--- src/rtl/exp6mod47_ctrl_pkg.sv ---
// Shared constants and FSM encoding for the mod-47 exponentiation engine.
package exp6mod47_ctrl_pkg;

  localparam int OP_W = 6;
  localparam logic [OP_W:1] MOD47 = 6'd47;

  typedef enum logic [1:0] {
    ST_IDLE = 2'd0,
    ST_SQ   = 2'd1,
    ST_MUL  = 2'd2,
    ST_DONE = 2'd3
  } state_t;

endpackage

--- src/rtl/exp6mod47_ctrl_if.sv ---
// Host-side request/response bundle for exp6mod47_ctrl, plus FSM state for observation.
interface exp6mod47_ctrl_if import exp6mod47_ctrl_pkg::*; #(parameter int EXP_W = 6) ();

  // start is a request sampled only while idle; done/err are single-cycle pulses,
  // busy is high from the accepting edge until the cycle after done.
  logic            start;
  logic [OP_W:1]   base;
  logic [EXP_W:1]  exp;
  logic            busy;
  logic            done;
  logic            err;
  logic [OP_W:1]   result;
  state_t          state;

  modport master (output start, base, exp, input busy, done, err, result, state);
  modport slave  (input start, base, exp, output busy, done, err, result, state);

endinterface

--- src/rtl/exp6mod47_ctrl_mul.sv ---
// Combinational 6-bit modular multiplier (mul6ABmod47): y = a*b mod 47.
module exp6mod47_ctrl_mul
  import exp6mod47_ctrl_pkg::*;
(
  input  logic [OP_W:1] a,
  input  logic [OP_W:1] b,
  output logic [OP_W:1] y
);

  logic [2*OP_W-1:0] prod;

  always_comb begin
    prod = {{OP_W{1'b0}}, a} * {{OP_W{1'b0}}, b};
    y    = OP_W'(prod % {{OP_W{1'b0}}, MOD47});
  end

endmodule

--- src/rtl/exp6mod47_ctrl.sv ---
// Left-to-right square-and-multiply engine computing base^exp mod 47,
// one modular product per cycle through a single shared multiplier.
module exp6mod47_ctrl
  import exp6mod47_ctrl_pkg::*;
#(
  parameter int EXP_W = 6
) (
  input logic               clk,
  input logic               rst,
  exp6mod47_ctrl_if.slave   bus
);

  localparam int CNT_W = $clog2(EXP_W + 1);

  state_t           state, state_n;
  logic [OP_W:1]    base_r, acc, result_r, mul_b, prod;
  logic [EXP_W:1]   exp_r;
  logic [CNT_W-1:0] cnt;
  logic             err_r, accept, last;

  exp6mod47_ctrl_mul u_mul (
    .a (acc),
    .b (mul_b),
    .y (prod)
  );

  always_comb begin
    state_n = ST_IDLE;
    mul_b   = acc;
    accept  = 1'b0;
    last    = (cnt == CNT_W'(1));
    case (state)
      ST_IDLE: begin
        accept  = bus.start && (bus.base < MOD47);
        state_n = accept ? ST_SQ : ST_IDLE;
      end
      ST_SQ: begin
        if (exp_r[cnt])  state_n = ST_MUL;
        else if (last)   state_n = ST_DONE;
        else             state_n = ST_SQ;
      end
      ST_MUL: begin
        mul_b   = base_r;
        state_n = last ? ST_DONE : ST_SQ;
      end
      default: state_n = ST_IDLE;
    endcase
  end

  // cnt only moves after the current exponent bit is fully consumed, so a set
  // bit costs one SQ and one MUL cycle while cnt is held.
  always_ff @(posedge clk) begin
    if (rst) begin
      state    <= ST_IDLE;
      base_r   <= '0;
      exp_r    <= '0;
      acc      <= '0;
      cnt      <= '0;
      result_r <= '0;
      err_r    <= 1'b0;
    end else begin
      state <= state_n;
      err_r <= (state == ST_IDLE) && bus.start && !(bus.base < MOD47);
      case (state)
        ST_IDLE: begin
          if (accept) begin
            base_r <= bus.base;
            exp_r  <= bus.exp;
            acc    <= OP_W'(1);
            cnt    <= CNT_W'(EXP_W);
          end
        end
        ST_SQ: begin
          acc <= prod;
          if (!exp_r[cnt]) begin
            if (last) result_r <= prod;
            else      cnt      <= cnt - CNT_W'(1);
          end
        end
        ST_MUL: begin
          acc <= prod;
          if (last) result_r <= prod;
          else      cnt      <= cnt - CNT_W'(1);
        end
        default: ;
      endcase
    end
  end

  assign bus.busy   = (state != ST_IDLE);
  assign bus.done   = (state == ST_DONE);
  assign bus.err    = err_r;
  assign bus.result = result_r;
  assign bus.state  = state;

endmodule
--- src/flat_wrapper.sv ---
// flat-port wrapper written by rule: the top's interface ports become plain ports
module exp6mod47_ctrl_flat import exp6mod47_ctrl_pkg::*;
#(
  parameter int EXP_W = 6
)
  (clk, rst, bus_start, bus_base, bus_exp, bus_busy, bus_done, bus_err, bus_result, bus_state);
  exp6mod47_ctrl_if #(.EXP_W(EXP_W)) bus_i ();
  input logic clk;
  input logic rst;
  input wire logic [$bits(bus_i.start)-1:0] bus_start;
  input wire logic [$bits(bus_i.base)-1:0] bus_base;
  input wire logic [$bits(bus_i.exp)-1:0] bus_exp;
  output wire logic [$bits(bus_i.busy)-1:0] bus_busy;
  output wire logic [$bits(bus_i.done)-1:0] bus_done;
  output wire logic [$bits(bus_i.err)-1:0] bus_err;
  output wire logic [$bits(bus_i.result)-1:0] bus_result;
  output wire logic [$bits(bus_i.state)-1:0] bus_state;
  assign bus_i.start = bus_start;
  assign bus_i.base = bus_base;
  assign bus_i.exp = bus_exp;
  assign bus_busy = bus_i.busy;
  assign bus_done = bus_i.done;
  assign bus_err = bus_i.err;
  assign bus_result = bus_i.result;
  assign bus_state = bus_i.state;
  exp6mod47_ctrl #(.EXP_W(EXP_W)) u_core (.clk(clk), .rst(rst), .bus(bus_i));
endmodule
--- config.mk ---
export PLATFORM = ihp-sg13g2
export DESIGN_NAME = exp6mod47_ctrl_flat
export DESIGN_NICKNAME = d
export VERILOG_FILES = /design/src/rtl/exp6mod47_ctrl_pkg.sv /design/src/rtl/exp6mod47_ctrl_if.sv /design/src/rtl/exp6mod47_ctrl_mul.sv /design/src/rtl/exp6mod47_ctrl.sv /design/src/flat_wrapper.sv
export SDC_FILE = /design/constraint.sdc
export NUM_CORES = 1
export LEC_CHECK = 0
export BUFFER_PORTS_ARGS = -buffer_cell sg13g2_buf_1
export CORE_MARGIN = 20
export CORE_UTILIZATION = 60
export CTS_CLUSTER_DIAMETER = 200
export DETAILED_ROUTE_END_ITERATION = 8
export GPL_ROUTABILITY_DRIVEN = 0
export HOLD_SLACK_MARGIN = 0.1
export PLACE_DENSITY = 0.78
export SLEW_MARGIN = 25
export SYNTH_ARGS = -nofsm -noshare
export SYNTH_HDL_FRONTEND = slang
export SYNTH_HIERARCHICAL = 1
export SYNTH_SLANG_ARGS = --single-unit
--- constraint.sdc ---
create_clock -name clk -period 11.05 [get_ports clk]
set_input_delay 3.315 -clock clk [delete_from_list [all_inputs] [get_ports clk]]
set_output_delay 3.315 -clock clk [all_outputs]
set_load 0.03 [all_outputs]
==> impl_metrics.py, run 1 <==
metrics = {
    "floorplanning": {
        "design.die.area_um2": 25400,
        "design.core.area_um2": 13500,
        "die_h_um": 159,
        "ios": 26,
        "die_width_um": 159,
        "num_rows": 30,
        "start_util_pct": 63.3,
        "taps": 0,
    },
    "route": {
        "route.detailed.drc": 0,
        "final_antenna_net_count": 0,
        "routed_wl_um": 16200,
        "first_pass_iters": 5,
        "routed_via_density": 6.75,
        "vias": 5246,
        "drtIter0Drc": 282,
        "wl_per_cell_um": 20.9,
    },
    "place": {
        "port_buffers": 25,
        "dp_cells": 766,
        "dp_hpwl_um": 13100,
    },
    "power_and_ir_drop": {
        "peakVddDrop_v": 0.000933,
        "clkPwrFrac_pct": 23.7,
        "p_int_uw": 195,
        "power_density_nw_per_um2": 27.2,
        "combPwrFrac_pct": 10.8,
        "switchingPower_uw": 45.9,
        "leakage_nw": 326,
        "sw_frac_of_total_pct": 19.1,
        "seq_power_share_pct": 65.5,
    },
    "synthesis": {
        "synth_warnings": 5,
        "synth.area.top_cells": "dfrbpq_1, nand2_1, mux2_1",
        "avgSynthCellArea_um2": 11.8,
        "synth.most_common_cell": "nand2_1",
        "yosysTopAreaCell": "dfrbpq_1",
        "synth_comb_area_leader": "simple AND/OR/NAND/NOR gates",
        "synth-compound-area-share_pct": 19.6,
        "ys_seq_area_share_pct": 17.2,
        "synth_common_cells": "nand2_1, nor2_1, a21oi_1",
        "yosysUniqueCellTypes": 37,
        "yosys.area_share.simple_pct": 40.3,
        "yosys.area_share.xor_xnor_pct": 9.01,
        "syn_area_um2": 8540,
        "synthCells": 721,
        "synth_seq_cells": 30,
        "synth.top_cell.area_share_pct": 17.2,
        "muxShareOfSynthArea_pct": 7.01,
        "synthFlopType": "dfrbpq_1",
    },
    "setup_path": {
        "worstSetupEndpointType": "flip-flop",
        "cp_max_fo": 8,
        "regToRegSetupSlack_ps": 4740,
        "cp_common_cell": "xnor2_1",
        "critPathMaxStageDelay_ps": 300,
        "critPathRequiredTime_ps": 11150,
        "cp.arrival_ps": 6410,
        "critical_path_class": "reg -> reg",
        "worstSetupStartpointType": "flip-flop",
        "cp_slowest_cell": "a22oi_1",
    },
    "clock_tree": {
        "cts-resized-gates": 0,
        "cts_buffers": 9,
        "cts_max_path_buffers": 2,
        "clk_pin_slew_ps": 40,
        "root_buffer": "buf_4",
        "cts_tree": "built",
        "ctsHoldBuffers": 0,
        "insertion_delay_ps": 220,
        "h-tree-depth": 3,
        "cts_setup_buffers": 0,
        "clock_sinks": 30,
    },
    "sta": {
        "fin_tns_setup_ps": 0,
        "skew_ps": 3.96,
        "post-route-period-util_pct": 57.1,
        "drv_slew": 0,
        "hold_viol": 0,
        "fin_crit_ps": 6310,
        "finalSetupViolCount": 0,
        "max_freq_ghz": 0.158,
        "worstMarginPinSlew_ps": 458,
        "slew_headroom_pct": 81.7,
        "drv_fanout": 0,
        "grt_setup_unrepaired": "false",
    },
    "global_route": {
        "grt_antenna_before_repair": 0,
        "first_global_vias": 4822,
        "grt.total_usage_pct": 8.48,
        "grt_overflow": 0,
        "grt_max_degree": 9,
        "grt_pass1_wl_um": 27000,
    },
    "status": {
        "status": "complete, no violations",
    },
    "cells_and_area": {
        "area_growth_pct": 3.53,
        "diodes": 0,
        "layout.cells.non_filler": 777,
        "finish.utilization_pct": 65.5,
        "fin_nets": 792,
        "drive_gt1_share_pct": 2.57,
    },
    "hold_path": {
        "hold_path_class": "reg -> reg",
    },
    "job": {
        "cap_violations": 0,
    },
}
## routing by layer
metal	routed length [um]	GRT usage (%)	part of all wire [%]
Metal5	10	0	0.062
Metal4	1220	0.178	7.5
Metal3	6680	12.1	41
Metal2	8310	22.9	51
## layout by cell type (no fill, tap or decap), types with 16 or more instances in the layout
cell type  count
tiehi         30
a22oi_1       20
dfrbpq_1      30
nand4_1       19
a21o_1        19
nand3_1       46
mux2_1        33
xnor2_1       40
a21oi_1       54
a221oi_1      20
o21ai_1       38
nand2_1      109
nor3_1        18
inv_1         18
buf_1         61
nor2_1        55
and2_1        30
nor2b_1       30
or2_1         16
## final timing paths
check / from / end / cells past startpoint
worst max-delay path: u_core/bus.state[0]$_SDFF_PP0_ / u_core/bus.result[4]$_SDFFE_PP0P_ / 33
worst min-delay path: u_core/exp_r[4]$_SDFFE_PP0P_ / u_core/exp_r[4]$_SDFFE_PP0P_ / 2
worst max register to register: u_core/bus.state[0]$_SDFF_PP0_ / u_core/bus.result[4]$_SDFFE_PP0P_ / 33
worst min register to register: u_core/exp_r[4]$_SDFFE_PP0P_ / u_core/exp_r[4]$_SDFFE_PP0P_ / 2
## area by class of cell
cell class | instances | area (um2)
tie cells | 30 | 218
flip-flops and latches | 30 | 1470
multi-input cells | 629 | 6480
clock inverters | 2 | 10.9
inverters | 16 | 87.1
fillers | 732 | 4660
repair buffers | 61 | 443
clock buffers | 9 | 131
## worst max-delay path: cells and delay by family, from the launching register on
kind	cells	cell delay (ps)
flops	1	220
simple gates	11	1700
xor+xnor	5	880
mux	4	800
buf+inv	3	520
compound gates	10	2040
## sequential cells by signal, summed over array words and instances (netlist names)
name	count
u_core/acc	6
u_core/base_r	6
u_core/bus.err	1
u_core/bus.result	6
u_core/bus.state	2
u_core/cnt	3
u_core/exp_r	6
## power groups by stage
stage	clock (mW)	combinational [mW]	sequential, mW
floorplan	0	0.0199	0.159
global placement	0	0.0252	0.159
detailed placement	0	0.0255	0.159
CTS	0.0579	0.0257	0.158
global route	0.0617	0.0288	0.158
finish	0.0570	0.0261	0.158
## cells by family (layout without fill, tap and decap cells)
family,count (synthesis),count (layout)
and+or+nand+nor,386,386
AOI/OAI and AO/OA,157,157
buffers and inverters,61,88
xor gates and xnor gates,53,53
muxes,33,33
DFF,30,30
other,1,30
## metrics by stage
| step | hold slack, ps | power [mW] | instance area (um2) | setup slack (ps) |
|---|---|---|---|---|
| after floorplan | 277 | 0.178 | 8750 | 5620 |
| after global placement | 286 | 0.185 | 8700 | 5140 |
| after detailed placement | 293 | 0.185 | 8700 | 4870 |
| after CTS | 303 | 0.241 | 8840 | 4860 |
| after global routing | 320 | 0.249 | 8840 | 4040 |
| final | 302 | 0.241 | 8840 | 4740 |
(Power assumes the default switching activity.)
==> run 2: changes to the inputs <==
- clock period: 11.05 -> 6 ns (I/O delays scaled with it)
==> impl_metrics.py, run 2 (synthesized netlist as in run 1, its figures left out) <==
metrics = {
    "status": {
        "status": "complete, no violations",
    },
    "sta": {
        "drv_fanout": 0,
        "drv_slew": 0,
        "timing.hold.ws_ps": 299,
        "max_freq_ghz": 0.177,
        "slew_headroom_pct": 81.2,
        "fin_crit_ps": 5660,
        "worstMarginPinSlew_ps": 473,
        "skew_ps": 4.62,
        "post-route-period-util_pct": 94.4,
        "finalSetupViolCount": 0,
        "hold_viol": 0,
    },
    "route": {
        "route.detailed.drc": 0,
        "wl_metal2_um": 8940,
        "first_pass_iters": 5,
        "wl_metal4_um": 853,
        "routed_wl_um": 16600,
        "routed_via_density": 6.56,
        "vias": 5353,
        "wl_per_cell_um": 20.3,
        "final_antenna_net_count": 0,
        "drtIter0Drc": 357,
        "wl_metal3_um": 6760,
    },
    "setup_path": {
        "worstSetupEndpointType": "flip-flop",
        "cp_max_fo": 7,
        "worstSetupStartpointType": "flip-flop",
        "cp.arrival_ps": 5760,
        "critical_path_class": "reg -> reg",
        "critPathRequiredTime_ps": 6090,
        "cp_slowest_cell": "or4_1",
        "critPathMaxStageDelay_ps": 270,
    },
    "floorplanning": {
        "die_h_um": 159,
        "taps": 0,
        "num_rows": 30,
        "design.die.area_um2": 25400,
        "design.core.area_um2": 13500,
        "ios": 26,
        "die_width_um": 159,
        "start_util_pct": 63.3,
    },
    "cells_and_area": {
        "drive_gt1_share_pct": 4.78,
        "layout_common_cells": "nand2_1, buf_1, nor2_1",
        "fillerInstances": 745,
        "area_growth_pct": 7.69,
        "layout.cells.non_filler": 816,
        "final_common_cell": "nand2_1",
        "diodes": 0,
        "fin_nets": 831,
    },
    "place": {
        "dp_hpwl_um": 13000,
        "dp_cells": 773,
        "port_buffers": 25,
    },
    "power_and_ir_drop": {
        "power_density_nw_per_um2": 48.0,
        "peakVddDrop_v": 0.00233,
        "leakage_nw": 301,
        "sw_frac_of_total_pct": 18.7,
        "seq_power_share_pct": 65.9,
        "combPwrFrac_pct": 10.9,
        "clkPwrFrac_pct": 23.2,
        "switchingPower_uw": 82.5,
        "p_int_uw": 358,
    },
    "clock_tree": {
        "h-tree-depth": 3,
        "root_buffer": "buf_4",
        "ctsHoldBuffers": 0,
        "cts_max_path_buffers": 2,
        "cts_buffers": 9,
        "insertion_delay_ps": 220,
        "clock_sinks": 30,
        "clk_pin_slew_ps": 40,
        "cts_tree": "built",
    },
    "global_route": {
        "grt_antenna_before_repair": 0,
        "grt.total_usage_pct": 8.53,
        "first_global_vias": 4941,
        "grt_max_degree": 9,
        "grt_pass1_wl_um": 27100,
        "grt_overflow": 0,
    },
    "hold_path": {
        "hold_path_class": "reg -> reg",
    },
    "job": {
        "cap_violations": 0,
    },
}
run 2: layout make-up:
| cell class | instances | area [um2] | share of cell area [%] |
|---|---|---|---|
| multi-input combinational | 629 | 6540 | 71.1 |
| sequential | 30 | 1470 | 16.0 |
| timing repair buffer | 100 | 744 | 8.09 |
| tie | 30 | 218 | 2.37 |
| clock buffer | 9 | 131 | 1.42 |
| inverter | 16 | 87.1 | 0.947 |
| clock inverter | 2 | 10.9 | 0.118 |
run 2: power by group through the flow:
stage	Sequential [mW]	Combinational [mW]	Clock [mW]
4_1_cts	0.291	0.0474	0.105
3_5_place_dp	0.293	0.0472	0
2_1_floorplan	0.292	0.0366	0
3_3_place_gp	0.293	0.0459	0
6_report	0.291	0.0483	0.102
5_1_grt	0.292	0.0535	0.113
run 2: worst max-delay path, delay by kind of cell (launching register included):
family          cells  cell delay [ps]
simple gates       14             2090
flops               1              230
mux                 2              320
compound gates     12             1910
xor+xnor            2              370
buf+inv             5              600
run 2: worst paths after layout:
path | from | end | slack, ps | cells past startpoint
max | u_core/bus.state[0]$_SDFF_PP0_ | u_core/bus.result[3]$_SDFFE_PP0P_ | 340 | 35
min reg2reg | u_core/exp_r[3]$_SDFFE_PP0P_ | u_core/exp_r[3]$_SDFFE_PP0P_ | 300 | 2
max reg2reg | u_core/bus.state[0]$_SDFF_PP0_ | u_core/bus.result[3]$_SDFFE_PP0P_ | 340 | 35
min | u_core/exp_r[3]$_SDFFE_PP0P_ | u_core/exp_r[3]$_SDFFE_PP0P_ | 300 | 2
run 2: metal layers:
metal | track usage [%] | vias to the layer above | share of wire [%]
Metal1 | - | 2719 | -
Metal2 | 23.0 | 2426 | 54
Metal3 | 12.4 | 206 | 41
Metal4 | 0 | 2 | 5.2
Metal5 | 0 | - | 0.054
run 2: repair_timing:
action,4_1_cts,5_1_grt
pin swaps,0,18
endpoints found under the setup margin,1,12
setup buffers,0,32
resized for setup,1,14
run 2: through the flow:
| step | setup slack (ps) | setup TNS (ps) | cell area [um2] | util, % | power [mW] |
|---|---|---|---|---|---|
| after floorplan | 574 | 0 | 8750 | - | 0.329 |
| after global placement | 302 | 0 | 8750 | 64.8 | 0.339 |
| after detailed placement | 31.4 | 0 | 8750 | 64.8 | 0.341 |
| after CTS | 117 | 0 | 8900 | 65.9 | 0.443 |
| after global routing | -56.4 | -189 | 9200 | 68.1 | 0.458 |
| final | 336 | 0 | 9200 | 68.1 | 0.441 |
==> run 3: changes to the inputs <==
- CORE_UTILIZATION: 60 -> 45
- PLACE_DENSITY: 0.78 -> not set
==> impl_metrics.py, run 3 (synthesized netlist as in run 1, its figures left out) <==
metrics = {
    "sta": {
        "slew_headroom_pct": 82.3,
        "post-route-period-util_pct": 92.8,
        "drv_fanout": 0,
        "worstMarginPinSlew_ps": 443,
        "finalSetupViolCount": 0,
        "fin_tns_setup_ps": 0,
        "drv_slew": 0,
        "hold_viol": 0,
        "fin_crit_ps": 5570,
        "max_freq_ghz": 0.180,
        "skew_ps": 4.42,
    },
    "clock_tree": {
        "h-tree-depth": 3,
        "clk_pin_slew_ps": 40,
        "cts_buffers": 9,
        "cts_tree": "built",
        "cts_max_path_buffers": 2,
        "ctsHoldBuffers": 0,
        "clock_sinks": 30,
        "insertion_delay_ps": 220,
        "root_buffer": "buf_4",
    },
    "cells_and_area": {
        "final_common_cell": "nand2_1",
        "fillerInstances": 1138,
        "diodes": 0,
        "area_growth_pct": 6.63,
        "layout_common_cells": "nand2_1, buf_1, nor2_1",
        "finish.utilization_pct": 50.1,
        "drive_gt1_share_pct": 4.98,
        "fin_nets": 818,
    },
    "route": {
        "vias": 5226,
        "wl_per_cell_um": 20.9,
        "first_pass_iters": 5,
        "drtIter0Drc": 325,
        "routed_wl_um": 16800,
        "routed_via_density": 6.51,
        "route.detailed.drc": 0,
        "final_antenna_net_count": 0,
    },
    "global_route": {
        "grt_max_degree": 9,
        "first_global_vias": 4953,
        "grt.total_usage_pct": 7.12,
        "grt_pass1_wl_um": 27700,
        "grt_antenna_before_repair": 0,
        "grt_overflow": 0,
    },
    "floorplanning": {
        "num_rows": 35,
        "taps": 0,
        "design.die.area_um2": 31600,
        "die_h_um": 178,
        "start_util_pct": 47.0,
        "ios": 26,
        "design.core.area_um2": 18200,
        "die_width_um": 178,
    },
    "setup_path": {
        "worstSetupEndpointType": "flip-flop",
        "cp.arrival_ps": 5670,
        "critPathMaxStageDelay_ps": 270,
        "worstSetupStartpointType": "flip-flop",
        "crit_buf_inv": 8,
        "cp_slowest_cell": "a221oi_1",
        "cp_max_fo": 8,
        "critical_path_class": "reg -> reg",
        "crit_family": "compound AO/OA/AOI/OAI gates",
        "critPathRequiredTime_ps": 6100,
    },
    "place": {
        "port_buffers": 25,
        "dp_hpwl_um": 13500,
    },
    "power_and_ir_drop": {
        "peakVddDrop_v": 0.00144,
        "power_density_nw_per_um2": 48.6,
        "power.total_uw": 442,
        "leakage_nw": 592,
    },
    "hold_path": {
        "hold_path_class": "reg -> reg",
    },
    "job": {
        "cap_violations": 0,
    },
    "status": {
        "status": "complete, no violations",
    },
}
-- run 3: what timing repair did --
action                                  in CTS  in global routing
resized for setup                            0                 13
endpoints found under the setup margin       0                 12
setup buffers                                0                 21
hold endpoints to repair                     0                  0
-- run 3: routing by layer --
metal | vias to the layer above | GRT usage, % | routed length, um | share of wire [%]
Metal4 | 4 | 0.130 | 793 | 4.7
Metal2 | 2358 | 18.9 | 9120 | 54
Metal5 | - | 0 | 33 | 0.20
Metal1 | 2700 | - | - | -
Metal3 | 164 | 10.5 | 6820 | 41
-- run 3: per-stage QoR --
stage	area, um2	setup WS (ps)	cells	hold WS, ps
2_1_floorplan	8750	574	750	277
3_3_place_gp	8740	340	771	292
3_5_place_dp	8740	125	771	299
4_1_cts	8880	85.1	782	309
5_1_grt	9100	-0.457	803	324
6_report	9100	433	803	302
-- run 3: area by class of cell --
class                   count  area (um2)  share of cell area, %
flip-flops and latches     30        1470                   16.1
clock inverters             2        10.9                  0.120
clock buffers               9         131                   1.43
repair buffers             87         653                   7.17
tie cells                  30         218                   2.39
inverters                  16        87.1                  0.957
multi-input cells         629        6540                   71.8
-- run 3: path summary, 6_finish.rpt --
check / from / to / slack [ps] / depth (start not counted)
worst max-delay path: u_core/bus.state[0]$_SDFF_PP0_ / u_core/bus.result[4]$_SDFFE_PP0P_ / 430 / 38
worst min-delay path: u_core/base_r[1]$_SDFFE_PP0P_ / u_core/base_r[1]$_SDFFE_PP0P_ / 300 / 2
worst max register to register: u_core/bus.state[0]$_SDFF_PP0_ / u_core/bus.result[4]$_SDFFE_PP0P_ / 430 / 38
worst min register to register: u_core/base_r[1]$_SDFFE_PP0P_ / u_core/base_r[1]$_SDFFE_PP0P_ / 300 / 2
-- run 3: report_power, final --
| part | switching (mW) | internal [mW] | total, mW |
|---|---|---|---|
| sequential | 0.00699 | 0.283 | 0.290 |
| clock | 0.0481 | 0.0557 | 0.104 |
| combinational | 0.0282 | 0.0192 | 0.0475 |
-- run 3: tightest hold or removal path, delay by kind of cell (launching register included) --
kind / cells / cell delay, ps
compound gates: 1 / 50
simple gates: 1 / 40
flops: 1 / 180
